--- src/rtl/spi_frame_rx.sv ---
// spi_frame_rx: clk-domain oversampled SPI mode-0 slave that writes one NPIX-byte frame per CE-low window.
// Define SPI_RX_ECHO_EN to build the sdo echo of the previously completed byte; otherwise sdo is tied 0.
module spi_frame_rx #(
    parameter int NPIX = 64,
    parameter int PIXW = 6
) (
    input  logic                    clk,
    input  logic                    reset,
    input  logic                    spi_sck,
    input  logic                    sdi,
    input  logic                    CE,
    output logic                    sdo,
    output logic                    wr_en,
    output logic [$clog2(NPIX)-1:0] wr_addr,
    output logic [PIXW-1:0]         wr_data,
    output logic                    frame_done,
    output logic                    frame_err,
    output logic                    busy
);
    localparam int AW = $clog2(NPIX);
    localparam logic [AW:0] FULL     = (AW+1)'(NPIX);
    localparam logic [AW:0] BYTE_ONE = (AW+1)'(1);
`ifdef SPI_RX_ECHO_EN
    localparam int SW = 8;
`else
    localparam int SW = PIXW;
`endif

    typedef enum logic [1:0] {WAIT_HI, IDLE, RECV} state_t;

    logic          sck_p0, sck_p1, sck_p2;
    logic          ce_p0, ce_p1, ce_p2;
    logic          sdi_p0, sdi_p1;
    logic          sck_rise, ce_fall, ce_rise;

    state_t        state_q, state_d;
    logic [2:0]    bit_cnt_q, bit_cnt_d;
    logic [AW:0]   byte_cnt_q, byte_cnt_d;
    logic          ovf_q, ovf_d;
    logic [SW-2:0] shift_q, shift_d;
    logic [SW-1:0] new_byte;
    logic          byte_wrap;
    logic          wr_en_d, done_d, err_d;
    logic [AW-1:0] wr_addr_d;
    logic [PIXW-1:0] wr_data_d;

    // Stage p0/p1: two-flop synchronisers; p2 plus the edge registers give one-cycle edge pulses.
    // The sck/CE chains reset low so a CE held low through reset never looks like a fresh edge.
    always_ff @(posedge clk) begin
        sdi_p0 <= sdi;
        sdi_p1 <= sdi_p0;
        if (!reset) begin
            sck_p0   <= 1'b0;
            sck_p1   <= 1'b0;
            sck_p2   <= 1'b0;
            ce_p0    <= 1'b0;
            ce_p1    <= 1'b0;
            ce_p2    <= 1'b0;
            sck_rise <= 1'b0;
            ce_fall  <= 1'b0;
            ce_rise  <= 1'b0;
        end else begin
            sck_p0   <= spi_sck;
            sck_p1   <= sck_p0;
            sck_p2   <= sck_p1;
            ce_p0    <= CE;
            ce_p1    <= ce_p0;
            ce_p2    <= ce_p1;
            sck_rise <= sck_p1 & ~sck_p2;
            ce_fall  <= ~ce_p1 & ce_p2;
            ce_rise  <= ce_p1 & ~ce_p2;
        end
    end

    assign new_byte  = {shift_q, sdi_p1};
    assign byte_wrap = (state_q == RECV) && sck_rise && (bit_cnt_q == 3'd7);

    always_comb begin
        state_d    = state_q;
        bit_cnt_d  = bit_cnt_q;
        byte_cnt_d = byte_cnt_q;
        ovf_d      = ovf_q;
        shift_d    = shift_q;
        wr_en_d    = 1'b0;
        wr_addr_d  = wr_addr;
        wr_data_d  = wr_data;
        done_d     = 1'b0;
        err_d      = 1'b0;
        case (state_q)
            WAIT_HI: begin
                if (ce_p1) state_d = IDLE;
            end
            IDLE: begin
                if (ce_fall) begin
                    state_d    = RECV;
                    bit_cnt_d  = 3'd0;
                    byte_cnt_d = '0;
                    ovf_d      = 1'b0;
                end
            end
            RECV: begin
                if (sck_rise) begin
                    shift_d   = new_byte[SW-2:0];
                    bit_cnt_d = bit_cnt_q + 3'd1;
                    if (byte_wrap) begin
                        if (!byte_cnt_q[AW]) begin
                            wr_en_d    = 1'b1;
                            wr_addr_d  = byte_cnt_q[AW-1:0];
                            wr_data_d  = new_byte[PIXW-1:0];
                            byte_cnt_d = byte_cnt_q + BYTE_ONE;
                        end else begin
                            ovf_d = 1'b1;
                        end
                    end
                end
                // Completion uses the post-sck counts so a last bit landing on the CE edge still counts.
                if (ce_rise) begin
                    state_d = IDLE;
                    if (byte_cnt_d == FULL && bit_cnt_d == 3'd0 && !ovf_d) done_d = 1'b1;
                    else                                                 err_d  = 1'b1;
                end
            end
            default: state_d = WAIT_HI;
        endcase
    end

    // Stage p3: frame state and registered write/status outputs.
    always_ff @(posedge clk) begin
        shift_q <= shift_d;
        if (!reset) begin
            state_q    <= WAIT_HI;
            bit_cnt_q  <= 3'd0;
            byte_cnt_q <= '0;
            ovf_q      <= 1'b0;
            wr_en      <= 1'b0;
            wr_addr    <= '0;
            wr_data    <= '0;
            frame_done <= 1'b0;
            frame_err  <= 1'b0;
        end else begin
            state_q    <= state_d;
            bit_cnt_q  <= bit_cnt_d;
            byte_cnt_q <= byte_cnt_d;
            ovf_q      <= ovf_d;
            wr_en      <= wr_en_d;
            wr_addr    <= wr_addr_d;
            wr_data    <= wr_data_d;
            frame_done <= done_d;
            frame_err  <= err_d;
        end
    end

    assign busy = (state_q == RECV);

`ifdef SPI_RX_ECHO_EN
    logic       sck_fall;
    logic       sdo_q;
    logic [7:0] echo_q;

    always_ff @(posedge clk) begin
        if (!reset) sck_fall <= 1'b0;
        else        sck_fall <= ~sck_p1 & sck_p2;
    end

    // Echo byte is cleared at frame start so the first byte of every frame shifts out zeros.
    always_ff @(posedge clk) begin
        if (!reset)                          sdo_q <= 1'b0;
        else if (state_q == IDLE && ce_fall) sdo_q <= 1'b0;
        else if (state_q == RECV && sck_fall) sdo_q <= echo_q[7];

        if (state_q == IDLE && ce_fall)       echo_q <= 8'h00;
        else if (byte_wrap)                   echo_q <= new_byte;
        else if (state_q == RECV && sck_fall) echo_q <= {echo_q[6:0], 1'b0};
    end

    assign sdo = sdo_q;
`else
    assign sdo = 1'b0;
`endif

endmodule
--- config.mk ---
export PLATFORM = ihp-sg13g2
export DESIGN_NAME = spi_frame_rx
export DESIGN_NICKNAME = d
export VERILOG_FILES = /design/src/rtl/spi_frame_rx.sv
export SDC_FILE = /design/constraint.sdc
export NUM_CORES = 1
export LEC_CHECK = 0
export BUFFER_PORTS_ARGS = -buffer_cell sg13g2_buf_2
export CORE_MARGIN = 35
export CORE_UTILIZATION = 63
export CTS_BUF_LIST = sg13g2_buf_4
export CTS_CLUSTER_SIZE = 6
export DETAILED_ROUTE_END_ITERATION = 10
export GPL_TIMING_DRIVEN = 0
export PLACE_DENSITY = 0.85
export SLEW_MARGIN = 20
export SYNTH_ARGS = -nofsm -noshare
export SYNTH_HDL_FRONTEND = slang
export SYNTH_SLANG_ARGS = --single-unit
--- constraint.sdc ---
create_clock -name clk -period 2.8 [get_ports clk]
set_input_delay 0.28 -clock clk [delete_from_list [all_inputs] [get_ports clk]]
set_output_delay 0.28 -clock clk [all_outputs]
set_load 0.02 [all_outputs]
Yosys cells after proc, flatten, opt, wreduce, memory -nomap -nowiden
Index checks and enable logic that the tools add are counted.

Add/subtract/negate cells: 2. Multiplexer cells: 23. Reductions and logical operators: 14. Bitwise gates (word level): 7. Eq/ne operators: 7.

Operators with widths (count): 7-bit two-way mux (5); 7-bit one-hot mux with 2 select lines (1); 3-bit two-way mux (3); 1-bit two-way mux (8); 4-bit AND reduction (2); 7-bit by 1-bit adder with 7-bit output (second input constant) (1); 7-bit == test (second input constant) (1); 2-bit two-way mux (3); 2-bit one-hot mux with 3 select lines (1); 3-bit one-hot mux with 2 select lines (1); 3-bit AND reduction (2); 1-bit logical AND (4); 2-bit inequality test (second input constant) (2); 1-bit NOT (4); 2-bit AND reduction (2); 3-bit by 1-bit adder with 3-bit output (second input constant) (1); 1-bit AND (3); 3-bit == test (second input constant) (1); 3-bit logical NOT (1); 2-bit by 1-bit == test with 1-bit output (second input constant) (1); 2-bit == test (second input constant) (1); 2-bit logical NOT (1); 2-bit by 1-bit inequality test with 1-bit output (second input constant) (1); 1-bit one-hot mux with 2 select lines (1); other kinds (2) (2).

Word-level logic and storage cells: 74. Flip-flop bits (word level): 44.

Logic depth before layout (Yosys ltp)
Gate-level depths: netlist of run 1.

Depth after elaboration: 10. Gate-level depth with buffers: 6.

Worst setup path after synthesis of run 1
No wires, ideal clock.

Path type: reg-to-reg. From: register sck_rise. To: register wr_addr[0]. Data required time: 2.674 ns. Buffers on the path: 1. Library setup time: 0.126 ns. Cell stages (with the launch flop): 6. Setup slack: 1.673 ns. Arrival time: 1.001 ns. Clock period less this slack: 1.127 ns. Cells stage by stage: dfrbpq_1 -> nand4_1 -> nor3_2 -> buf_8 -> nand2b_1 -> a21oi_1.

Word-level cells in the longest chain between the ends: 3.

RTL lines: from (decl) (line 34) `logic sck_rise, ce_fall, ce_rise;`; from (signal assigned) (line 69) `sck_rise <= sck_p1 & ~sck_p2;`; 1-bit logical AND (2 in series) (line 76) `assign byte_wrap = (state_q == RECV) && sck_rise && (bit_cnt_q == 3'd7);`; 4-bit AND reduction (no line) (*); to (signal assigned) (line 146) `wr_addr <= wr_addr_d;`; to (decl) (line 14) `output logic [$clog2(NPIX)-1:0] wr_addr,`.

Mark *: on every way between the ends. The rest lies on a longest branch, timed or not. A chain may end at the register's enable or synchronous reset.

Worst setup path in the final report of run 1
From: register sck_rise. To: register wr_data[2].

Word-level cells in the longest chain between the ends: 3.

RTL lines: 1-bit logical AND (2 in series) (line 76); 4-bit AND reduction (no line) (*); to (signal assigned) (line 147) `wr_data <= wr_data_d;`; to (decl) (line 15) `output logic [PIXW-1:0] wr_data,`.

Marked as above.

==> results by group, run 1 <==
Timing
  • Crit path time final: about 1.6 ns
  • RSZ-0062 raised after global routing: false
  • Clock Skews: around 0.0035 ns
  • Max-fanout violation count: 0
  • Max Clock Freq: 0.6214 GHz
  • Final setup violating endpoints: 0
  • Worst rel slew slack: 88.34%
  • Period utilization: 57.47%
  • Final setup TNS: 0 ns
  • Count of pins over their slew limit: 0
  • WHS: 0.1488 ns
  • Fin. Hold Viols: 0
  • Worst slew pin tran: 0.2925 ns

Synthesis
  • Post-synth top area share: approximately three fifths
  • Xor-xnor portion of the synthesized cell area: 0%
  • Post-synthesis mux area share: 3.066%
  • Synth Flop Type: dfrbpq_1
  • Sequential area share after synthesis: around 61%
  • Simple-Gate Fraction of Synth Area: between 20% and 30%
  • FF+latch count, synth: 44
  • Ys Warns: 1
  • Largest area contributor in the netlist: dfrbpq_1
  • Post-Syn Instances: 187
  • Synth Cell Area: 3551 µm²
  • Post-synthesis compound-gate area fraction: 11.39%
  • Combinational family with the most area after synthesis: simple AND/OR/NAND/NOR gates
  • Commonest cells post-synth: dfrbpq_1 (44), a21oi_1 (26), nand2_1 (18)
  • Mean Syn Cell Area: 18.99 µm²
  • Count leader, synth: dfrbpq_1
  • Synth cell types: 29
  • Synth top area cells: dfrbpq_1 (61%), a21oi_1 (6.6%), nand2b_1 (3.8%)

Placement
  • DP Wirelength: between 4 and 5 mm
  • Input/output buffers: 20
  • Routability Congestion: 0.4846

Setup path
  • FF-to-FF Start: sck_rise$_SDFF_PN0_
  • Slowest CP cell: nand4_1
  • Max FO, Critical Path: 8
  • Cell mode on critical path: buf_1
  • Worst path cell trace: nand4_1 > nor3_2 > buf_1 > buf_8 > buf_1 > nand2_1 > a21oi_1
  • Kind of critical path: reg -> reg
  • CP startpoint kind: flop
  • Worst Path Arrival: between 1.5 and 2 ns
  • Reg2reg setup slack: around 1.2 ns
  • CP Data Required Time: 2.88 ns
  • Crit end category: flop
  • Critical Path Source: sck_rise$_SDFF_PN0_
  • Reg2Reg Capture Point: wr_data[2]$_SDFFE_PN0P_
  • CP peak stage delay: 0.31 ns
  • Worst Reg-to-Reg Cells: 7

Layout
  • Share of cells above drive strength 1: about 14%
  • Final nets: ~270
  • Layout fillers: 200
  • ANT cells: 0
  • Area added between synthesis and finish: 19.83%
  • Layout Utilization: 79.12%

Global routing
  • Vias in the first global route: 1,495
  • Antenna violations before repair: 0
  • Largest net degree at the start of global routing: 9
  • GRT overflow: 0
  • GRT Resource Usage Total: 3.809%
  • First-pass GRT wire length: roughly 9.3 mm

Pwr
  • Leak pwr: about 100 nW
  • Clk pwr share: 22.7%
  • Gate power share: 1.9%
  • Peak supply drop: 1863 µV
  • Int Power: 0.9823 mW
  • Sequential cell fraction of total power: 75.4%
  • Sw power: 0.1532 mW
  • Power per cell area: around 270 nW/µm²
  • Sw frac: 13.49%

Floorplanning
  • Core Rows: 19
  • Starting Density: 66.03%
  • Die X: 145.1 µm
  • Die H: 145.1 µm
  • Die area: between 20,000 and 25,000 µm²
  • Total core area: 5378 µm²
  • # IOs: 22
  • TAP cells: 0

Clock tree
  • Clock root buffer: buf_4
  • Clk slew on worst S/H paths: ~0.04 ns
  • Worst skew pair latency: 0.22 ns
  • Hold buffers post-CTS: 0
  • CTS H-Tree Depth: 3
  • Resized Gates After CTS: 0
  • Setup bufs post-CTS: 0
  • Clk sink count: 44
  • Total CTS buffers: 9
  • CTS tree: done
  • Bufs on Longest Clock Path: 2

Worst hold path
  • WHS Endpoint: sdi_p0$_DFF_P_
  • Tightest Hold Check Type: in -> reg
  • Hold wc startpoint: sdi
  • Hold depth: 1

Routing
  • Routed Antenna Nets: 0
  • Initial drt markers: 78
  • # DRC: 0
  • WL final: ~6 mm
  • TritonRoute pass-1 iters: 4
  • WL/cell: 22.18 µm
  • Vias: 1,494
  • Post-DR vias/cell: 5.513

Run
  • Max Cap Viol: 0

Outcome
  • Status: completed
-- worst max-delay path by stage --
stage	cells after the start	slack, ns	endpoint
after floorplan	5	1.67	wr_addr[0]$_SDFFE_PN0P_
after global placement	5	1.45	wr_data[2]$_SDFFE_PN0P_
after detailed placement	7	1.26	wr_data[2]$_SDFFE_PN0P_
after CTS	7	1.20	wr_data[2]$_SDFFE_PN0P_
after global routing	7	1.11	wr_data[2]$_SDFFE_PN0P_
final	7	1.19	wr_data[2]$_SDFFE_PN0P_
-- power groups by stage --
stage / sequential (mW) / combinational (mW) / clock, mW
after floorplan: 0.866 / 0.0140 / 0
after global placement: 0.866 / 0.0189 / 0
after detailed placement: 0.867 / 0.0202 / 0
after CTS: 0.855 / 0.0202 / 0.264
after global routing: 0.855 / 0.0248 / 0.286
final: 0.856 / 0.0217 / 0.258
-- layout make-up --
cell class	count	area (µm²)	area share [%]
tie	45	326.6	7.676
clock inverter	4	21.77	0.5117
sequential	44	2156	50.66
clock buffer	9	130.6	3.070
multi-input combinational	123	1225	28.78
timing repair buffer	28	239.5	5.629
inverter	9	48.99	1.151
buffer	9	107.1	2.516
-- kinds of logic after synthesis --
kind of cell,after synthesis
AND/OR/NAND/NOR,76
flip-flops,44
AO/OA/AOI/OAI,41
buffers and inverters,18
multiplexers,6
other,2
-- sequential cells by signal, summed over array words and instances, names as in the netlist --
name	flops
state_q	2
ce_p1	1
ce_p0	1
sck_p2	1
ce_p2	1
sck_rise	1
wr_addr	6
sck_p0	1
sck_p1	1
frame_done	1
ce_rise	1
bit_cnt_q	3
sdi_p0	1
frame_err	1
sdi_p1	1
wr_en	1
ovf_q	1
shift_q	5
wr_data	6
byte_cnt_q	7
ce_fall	1
-- worst max-delay path: cells and delay by family, from the launching register on --
family                 cells  cell delay, ns
buffers and inverters      3            0.57
and+or+nand+nor            3            0.57
DFF                        1            0.25
AOI/OAI and AO/OA          1            0.10
-- metrics by stage --
step	cell area, µm²	worst slack (ns)	cells	total power, mW
after floorplan	3863	1.673	230	0.8801
after global placement	4044	1.447	250	0.8854
after detailed placement	4102	1.264	258	0.8869
after CTS	4255	1.200	271	1.139
after global routing	4255	1.107	271	1.166
final	4255	1.191	271	1.136
-- cell usage in the layout, fill, tap and decap left out, drive strengths merged --
master  count
nor2        7
nor3        2
a221oi      4
inv        13
a21oi      26
tiehi      44
nand2      20
o21ai       8
nand2b     15
nand3b      3
or3         1
tielo       1
and4        2
and2       12
nand3       3
nor4        3
nor2b       2
or4         1
dfrbpq     44
a21o        3
nand4       5
buf        46
mux2        6
-- per-layer routing --
layer / up-vias / track usage [%] / wire length, µm
Metal1: 794 / - / -
Metal2: 653 / 9.281 / 3105
Metal3: 47 / 6.116 / 2610
Metal4: 0 / 0.1860 / 296
Metal5: - / 0 / 0
(Power assumes the default switching activity.)
==> run 2: changes to the inputs <==
--- a/config.mk
+++ b/config.mk
@@ -7,12 +7,12 @@
 export LEC_CHECK = 0
 export BUFFER_PORTS_ARGS = -buffer_cell sg13g2_buf_2
 export CORE_MARGIN = 35
-export CORE_UTILIZATION = 63
+export CORE_UTILIZATION = 59
 export CTS_BUF_LIST = sg13g2_buf_4
 export CTS_CLUSTER_SIZE = 6
 export DETAILED_ROUTE_END_ITERATION = 10
 export GPL_TIMING_DRIVEN = 0
-export PLACE_DENSITY = 0.85
+export PLACE_DENSITY = 0.8
 export SLEW_MARGIN = 20
 export SYNTH_ARGS = -nofsm -noshare
 export SYNTH_HDL_FRONTEND = slang
==> constraint.sdc (replaced) <==
create_clock -name clk -period 1.6 [get_ports clk]
set_input_delay 0.16 -clock clk [delete_from_list [all_inputs] [get_ports clk]]
set_output_delay 0.16 -clock clk [all_outputs]
set_load 0.02 [all_outputs]
==> results by group, run 2 (same netlist as run 1, synthesis figures left out) <==
Layout
  • Final nets: 276 (+0.73%)
  • Most frequent cells in the layout: dfrbpq_1 (44), tiehi (44), a21oi_1 (26), buf_2 (21), nand2_1 (18)
  • Final Cell Area: 4278 µm² (+0.55%)
  • Area of the multi-input gates: 1225 µm² (unchanged)
  • Largest registers: byte_cnt_q: 7 flops, wr_addr: 6 flops, wr_data: 6 flops
  • Sequential cell area: 2156 µm² (unchanged)
  • Largest Register: byte_cnt_q
  • Layout Utilization: 77.08% (-2.0 points)
  • Area added between synthesis and finish: 20.49%
  • Max reg flops: 7 (unchanged)
  • Layout fillers: 256 (+28%)
  • Share of cells above drive strength 1: 13.55% (-0.10 points)
  • ANT cells: 0 (unchanged)

Placement
  • Pre-CTS setup slack: 0.04505 ns (-1.219 ns)
  • DP Wirelength: 4.779 mm (+4.6%)
  • Placed Instance Area: 4102 µm² (unchanged)
  • Input/output buffers: 20 (unchanged)
  • Routability Congestion: 0.4800 (-0.95%)

Timing
  • WHS: 0.09163 ns (-0.05715 ns)
  • Max-fanout violation count: 0 (unchanged)
  • Max Clock Freq: 0.7109 GHz (+14%)
  • Crit path time final: 1.407 ns (-0.2027 ns)
  • Worst setup margin: 0.1934 ns (-0.9973 ns)
  • Worst rel slew slack: 89.85% (+1.5 points)
  • Count of pins over their slew limit: 0 (unchanged)
  • Period utilization: 87.91% (+30 points)
  • Worst slew pin tran: 0.2545 ns (-0.03794 ns)
  • Final setup violating endpoints: 0 (unchanged)
  • Fin. Hold Viols: 0 (unchanged)
  • RSZ-0062 raised after global routing: false
  • Clock Skews: 0.004340 ns (+0.0008785 ns)
  • Final setup TNS: 0 ns (unchanged)

Setup path
  • Worst Reg-to-Reg Cells: 7 (unchanged)
  • CP startpoint kind: flop
  • Kind of critical path: reg -> reg
  • Reg2reg setup slack: 0.19 ns (-1.00 ns)
  • CP Data Required Time: 1.69 ns (-1.19 ns)
  • Max FO, Critical Path: 8 (unchanged)
  • FF-to-FF Start: sck_rise$_SDFF_PN0_
  • Worst Path Arrival: 1.50 ns (-0.19 ns)
  • Crit end category: flop
  • Reg2Reg Capture Point: wr_data[4]$_SDFFE_PN0P_

Routing
  • Routed Antenna Nets: 0 (unchanged)
  • TritonRoute pass-1 iters: 4 (unchanged)
  • # DRC: 0 (unchanged)
  • Metal4 WL: 336 µm (+14%)
  • DR WL Metal3: 2.579 mm (-1.2%)
  • Vias: 1,509 (+1.0%)
  • Post-DR vias/cell: 5.527 (+0.26%)
  • Initial drt markers: 75 (-3.8%)
  • WL final: 6.130 mm (+2.0%)
  • Max Used Layer: Metal4
  • WL/cell: 22.45 µm (+1.2%)
  • Wl on Metal2: 3.214 mm (+3.5%)

Floorplanning
  • Total core area: 5550 µm² (+3.2%)
  • # IOs: 22 (unchanged)
  • TAP cells: 0 (unchanged)
  • Die H: 147.6 µm (+1.7%)
  • Die X: 147.6 µm (+1.7%)
  • Starting Density: 63.98% (-2.1 points)
  • Core Rows: 19 (unchanged)
  • Die area: 21,780 µm² (+3.5%)

Run
  • Max Cap Viol: 0 (unchanged)

Pwr
  • Peak supply drop: 4003 µV (+110%)
  • Power per cell area: 464.0 nW/µm² (+74%)
  • Leak pwr: 96.02 nW (-1.5%)

Clock tree
  • CTS H-Tree Depth: 3 (unchanged)
  • CTS tree: done
  • Clock root buffer: buf_4
  • Worst skew pair latency: 0.22 ns (about the same)
  • Clk sink count: 44 (unchanged)
  • Total CTS buffers: 9 (unchanged)
  • Bufs on Longest Clock Path: 2 (unchanged)
  • Clk slew on worst S/H paths: 0.04 ns (about the same)

Worst hold path
  • Hold depth: 2 (+1)
  • Hold wc startpoint: spi_sck
  • WHS Endpoint: sck_p0$_SDFF_PN0_
  • Tightest Hold Check Type: in -> reg

Global routing
  • Antenna violations before repair: 0 (unchanged)
  • GRT Resource Usage Total: 3.762% (-0.047 points)
  • Vias in the first global route: 1,439 (-3.7%)
  • GRT overflow: 0 (unchanged)
  • First-pass GRT wire length: 9.403 mm (+0.70%)
  • Largest net degree at the start of global routing: 9 (unchanged)

Outcome
  • Status: completed
run 2: repair_timing:
item | CTS | global route
endpoints found under the setup margin | 0 | 12
endpoints found under the hold margin | 0 | 1
setup buffers | 0 | 1
hold buffers | 0 | 1
gates resized for setup | 0 | 0
run 2: area by class of cell:
cell class | count | area share, %
inverters | 9 | 1.145
clock inverters | 4 | 0.5089
flip-flops and latches | 44 | 50.38
plain buffers | 9 | 2.502
multi-input cells | 123 | 28.63
clock buffers | 9 | 3.053
tie cells | 45 | 7.634
repair buffers | 30 | 6.149
run 2: stage by stage:
stage,instances,power (mW)
finish,273,1.985
global route,273,2.040
CTS,271,1.996
detailed placement,258,1.552
global placement,250,1.549
floorplan,230,1.540
run 2: critical path: stages (launching register included):
cell and delay [ns]:
dfrbpq_1 0.26, nand4_1 0.17, nor3_2 0.13, buf_1 0.24, buf_8 0.13, buf_1 0.17, nand2_1 0.10, a21oi_1 0.08
run 2: worst max-delay path by stage:
stage                              startpoint  slack, ns  cells past startpoint                       to
after floorplan           sck_rise$_SDFF_PN0_       0.47                      5  wr_addr[0]$_SDFFE_PN0P_
after global placement    sck_rise$_SDFF_PN0_       0.28                      5  wr_addr[4]$_SDFFE_PN0P_
after detailed placement  sck_rise$_SDFF_PN0_       0.05                      7  wr_data[4]$_SDFFE_PN0P_
after CTS                 sck_rise$_SDFF_PN0_       0.02                      7  wr_data[4]$_SDFFE_PN0P_
after global routing      sck_rise$_SDFF_PN0_       0.07                      7  wr_data[4]$_SDFFE_PN0P_
final                     sck_rise$_SDFF_PN0_       0.19                      7  wr_data[4]$_SDFFE_PN0P_
run 2: power by group:
group	switching, mW	total (mW)	internal, mW
Clock	0.234	0.448	0.214
Combinational	0.0269	0.0391	0.0122
Sequential	0.00355	1.50	1.49
Total	0.264	1.98	1.72
run 2: metal layers:
layer / global-route usage (%) / vias to the layer above
Metal5: 0 / -
Metal4: 0.04054 / 0
Metal3: 5.717 / 68
Metal2: 9.708 / 639
Metal1: - / 802
==> run 3: changes to the inputs <==
==> config.mk (replaced) <==
export PLATFORM = ihp-sg13g2
export DESIGN_NAME = spi_frame_rx
export DESIGN_NICKNAME = d
export VERILOG_FILES = /design/src/rtl/spi_frame_rx.sv
export SDC_FILE = /design/constraint.sdc
export NUM_CORES = 1
export LEC_CHECK = 0
export CORE_MARGIN = 24
export CORE_UTILIZATION = 62
export CTS_BUF_LIST = sg13g2_buf_4
export CTS_CLUSTER_SIZE = 6
export DETAILED_ROUTE_END_ITERATION = 10
export DONT_BUFFER_PORTS = 1
export GPL_TIMING_DRIVEN = 0
export PLACE_DENSITY = 0.79
export SLEW_MARGIN = 20
export SYNTH_ARGS = -nofsm -noshare
export SYNTH_HDL_FRONTEND = slang
export SYNTH_SLANG_ARGS = --single-unit
==> results by group, run 3 (same netlist as run 1, synthesis figures left out) <==
Routing
  • # DRC: 0 (unchanged)
  • Post-DR vias/cell: 5.794 (+4.8%)
  • Routed Antenna Nets: 0 (unchanged)
  • TritonRoute pass-1 iters: 4 (unchanged)
  • Initial drt markers: 137 (+83%)
  • WL final: 5.890 mm (-3.9%)
  • Vias: 1,466 (-2.8%)
  • WL/cell: 23.28 µm (+3.7%)

Floorplanning
  • TAP cells: 0 (unchanged)
  • Core Rows: 19 (unchanged)
  • Die H: 123.7 µm (-16%)
  • Starting Density: 65.61% (+1.6 points)
  • Die area: 15,300 µm² (-30%)
  • # IOs: 22 (unchanged)
  • Die X: 123.7 µm (-16%)
  • Total core area: 5412 µm² (-2.5%)

Global routing
  • Vias in the first global route: 1,489 (+3.5%)
  • Largest net degree at the start of global routing: 9 (unchanged)
  • Antenna violations before repair: 0 (unchanged)
  • GRT overflow: 0 (unchanged)
  • GRT Resource Usage Total: 5.573% (+1.8 points)
  • First-pass GRT wire length: 9.626 mm (+2.4%)

Setup path
  • Crit path buf inv count: 3 (unchanged)
  • Kind of critical path: reg -> reg
  • Slowest CP cell: dfrbpq_1
  • CP Data Required Time: 1.69 ns (about the same)
  • Largest delay share family, worst path: simple AND/OR/NAND/NOR gates
  • Worst path cell trace: nand2b_1 > inv_1 > buf_2 > buf_1 > nand4_1 > a221oi_1 > nor2b_1
  • CP startpoint kind: flop
  • Max FO, Critical Path: 8 (unchanged)
  • Crit end category: flop
  • CP peak stage delay: 0.22 ns (-0.04 ns)
  • Worst Path Arrival: 1.53 ns (+0.03 ns)

Placement
  • Routability Congestion: 0.4943 (+3.0%)
  • DP Wirelength: 4.587 mm (-4.0%)
  • Pre-CTS setup slack: 0.02956 ns (-0.01549 ns)
  • Input/output buffers: 0 (-100%)

Clock tree
  • Worst skew pair latency: 0.22 ns (about the same)
  • Clk sink count: 44 (unchanged)
  • Resized Gates After CTS: 0 (unchanged)
  • CTS tree: done
  • Clock root buffer: buf_4
  • CTS H-Tree Depth: 3 (unchanged)
  • Bufs on Longest Clock Path: 2 (unchanged)
  • Clk slew on worst S/H paths: 0.04 ns (about the same)
  • Total CTS buffers: 9 (unchanged)

Outcome
  • Status: completed

Timing
  • Count of pins over their slew limit: 0 (unchanged)
  • Fin. Hold Viols: 0 (unchanged)
  • Final setup violating endpoints: 0 (unchanged)
  • Max Clock Freq: 0.6956 GHz (-2.2%)
  • Final setup TNS: 0 ns (unchanged)
  • Worst setup margin: 0.1623 ns (-0.03107 ns)
  • RSZ-0062 raised after global routing: false
  • Clock Skews: 0.007516 ns (+0.003176 ns)
  • Worst slew pin tran: 0.2807 ns (+0.02617 ns)
  • Worst rel slew slack: 88.80% (-1.0 points)
  • Period utilization: 89.85% (+1.9 points)
  • Max-fanout violation count: 0 (unchanged)
  • Crit path time final: 1.438 ns (+0.03107 ns)

Layout
  • Largest registers: byte_cnt_q: 7 flops, wr_addr: 6 flops, wr_data: 6 flops
  • Max reg flops: 7 (unchanged)
  • Most frequent cells in the layout: dfrbpq_1 (44), tiehi (44), a21oi_1 (26), nand2_1 (18), nand2b_1 (15)
  • Area added between synthesis and finish: 15.38%
  • Share of cells above drive strength 1: 6.719% (-6.8 points)
  • Final nets: 256 (-7.2%)
  • ANT cells: 0 (unchanged)
  • Layout Utilization: 75.70% (-1.4 points)
  • Largest Register: byte_cnt_q

Pwr
  • Power per cell area: 482.9 nW/µm² (+4.1%)
  • Leak pwr: 102.3 nW (+6.6%)
  • Peak supply drop: 3612 µV (-9.8%)

Run
  • Max Cap Viol: 0 (unchanged)

Worst hold path
  • Tightest Hold Check Type: in -> reg
-- run 3: layout make-up --
class / count / area [µm²]
buffer: 9 / 107.1
clock inverter: 4 / 21.77
tie: 45 / 326.6
timing repair buffer: 10 / 81.65
multi-input combinational: 123 / 1225
sequential: 44 / 2156
clock buffer: 9 / 130.6
fill: 223 / 1315
inverter: 9 / 48.99
-- run 3: power by group --
| part | switching [mW] | internal, mW |
|---|---|---|
| sequential | 0.00353 | 1.49 |
| clock | 0.231 | 0.214 |
| combinational | 0.0253 | 0.00973 |
-- run 3: per-stage QoR --
stage,instances,instance area [µm²],hold slack [ns],power (mW)
6_report,253,4097,0.02763,1.978
5_1_grt,253,4097,0.001355,2.040
4_1_cts,252,4090,0.01853,1.991
3_5_place_dp,238,3921,0.1853,1.548
3_3_place_gp,230,3863,0.1838,1.545
2_1_floorplan,230,3863,0.1836,1.540
-- run 3: path summary, 6_finish.rpt --
kind | from | endpoint | slack, ns | cells after the start
worst max-delay path | state_q[1]$_SDFFE_PN0P_ | frame_done$_SDFF_PN0_ | 0.16 | 7
worst min-delay path | CE | ce_p0$_SDFF_PN0_ | 0.03 | 1
worst max register to register | state_q[1]$_SDFFE_PN0P_ | frame_done$_SDFF_PN0_ | 0.16 | 7
worst min register to register | sdi_p0$_DFF_P_ | sdi_p1$_DFF_P_ | 0.20 | 0
-- run 3: layer usage --
layer / routed length [µm] / vias up / global-route usage (%)
Metal1: - / 761 / -
Metal3: 2402 / 67 / 7.983
Metal5: 8 / - / 0
Metal4: 470 / 2 / 0.6587
Metal2: 3009 / 636 / 14.52
-- run 3: what timing repair did --
item,4_1_cts,5_1_grt
endpoints found under the hold margin,1,0
hold buffers,1,0
setup buffers,0,1
endpoints found under the setup margin,0,12
-- run 3: worst register-to-register path: stages, from the launching register on --
cell and delay (ns):
dfrbpq_1 0.22, nand2b_1 0.15, inv_1 0.07, buf_2 0.12, buf_1 0.21, nand4_1 0.20
a221oi_1 0.21, nor2b_1 0.13
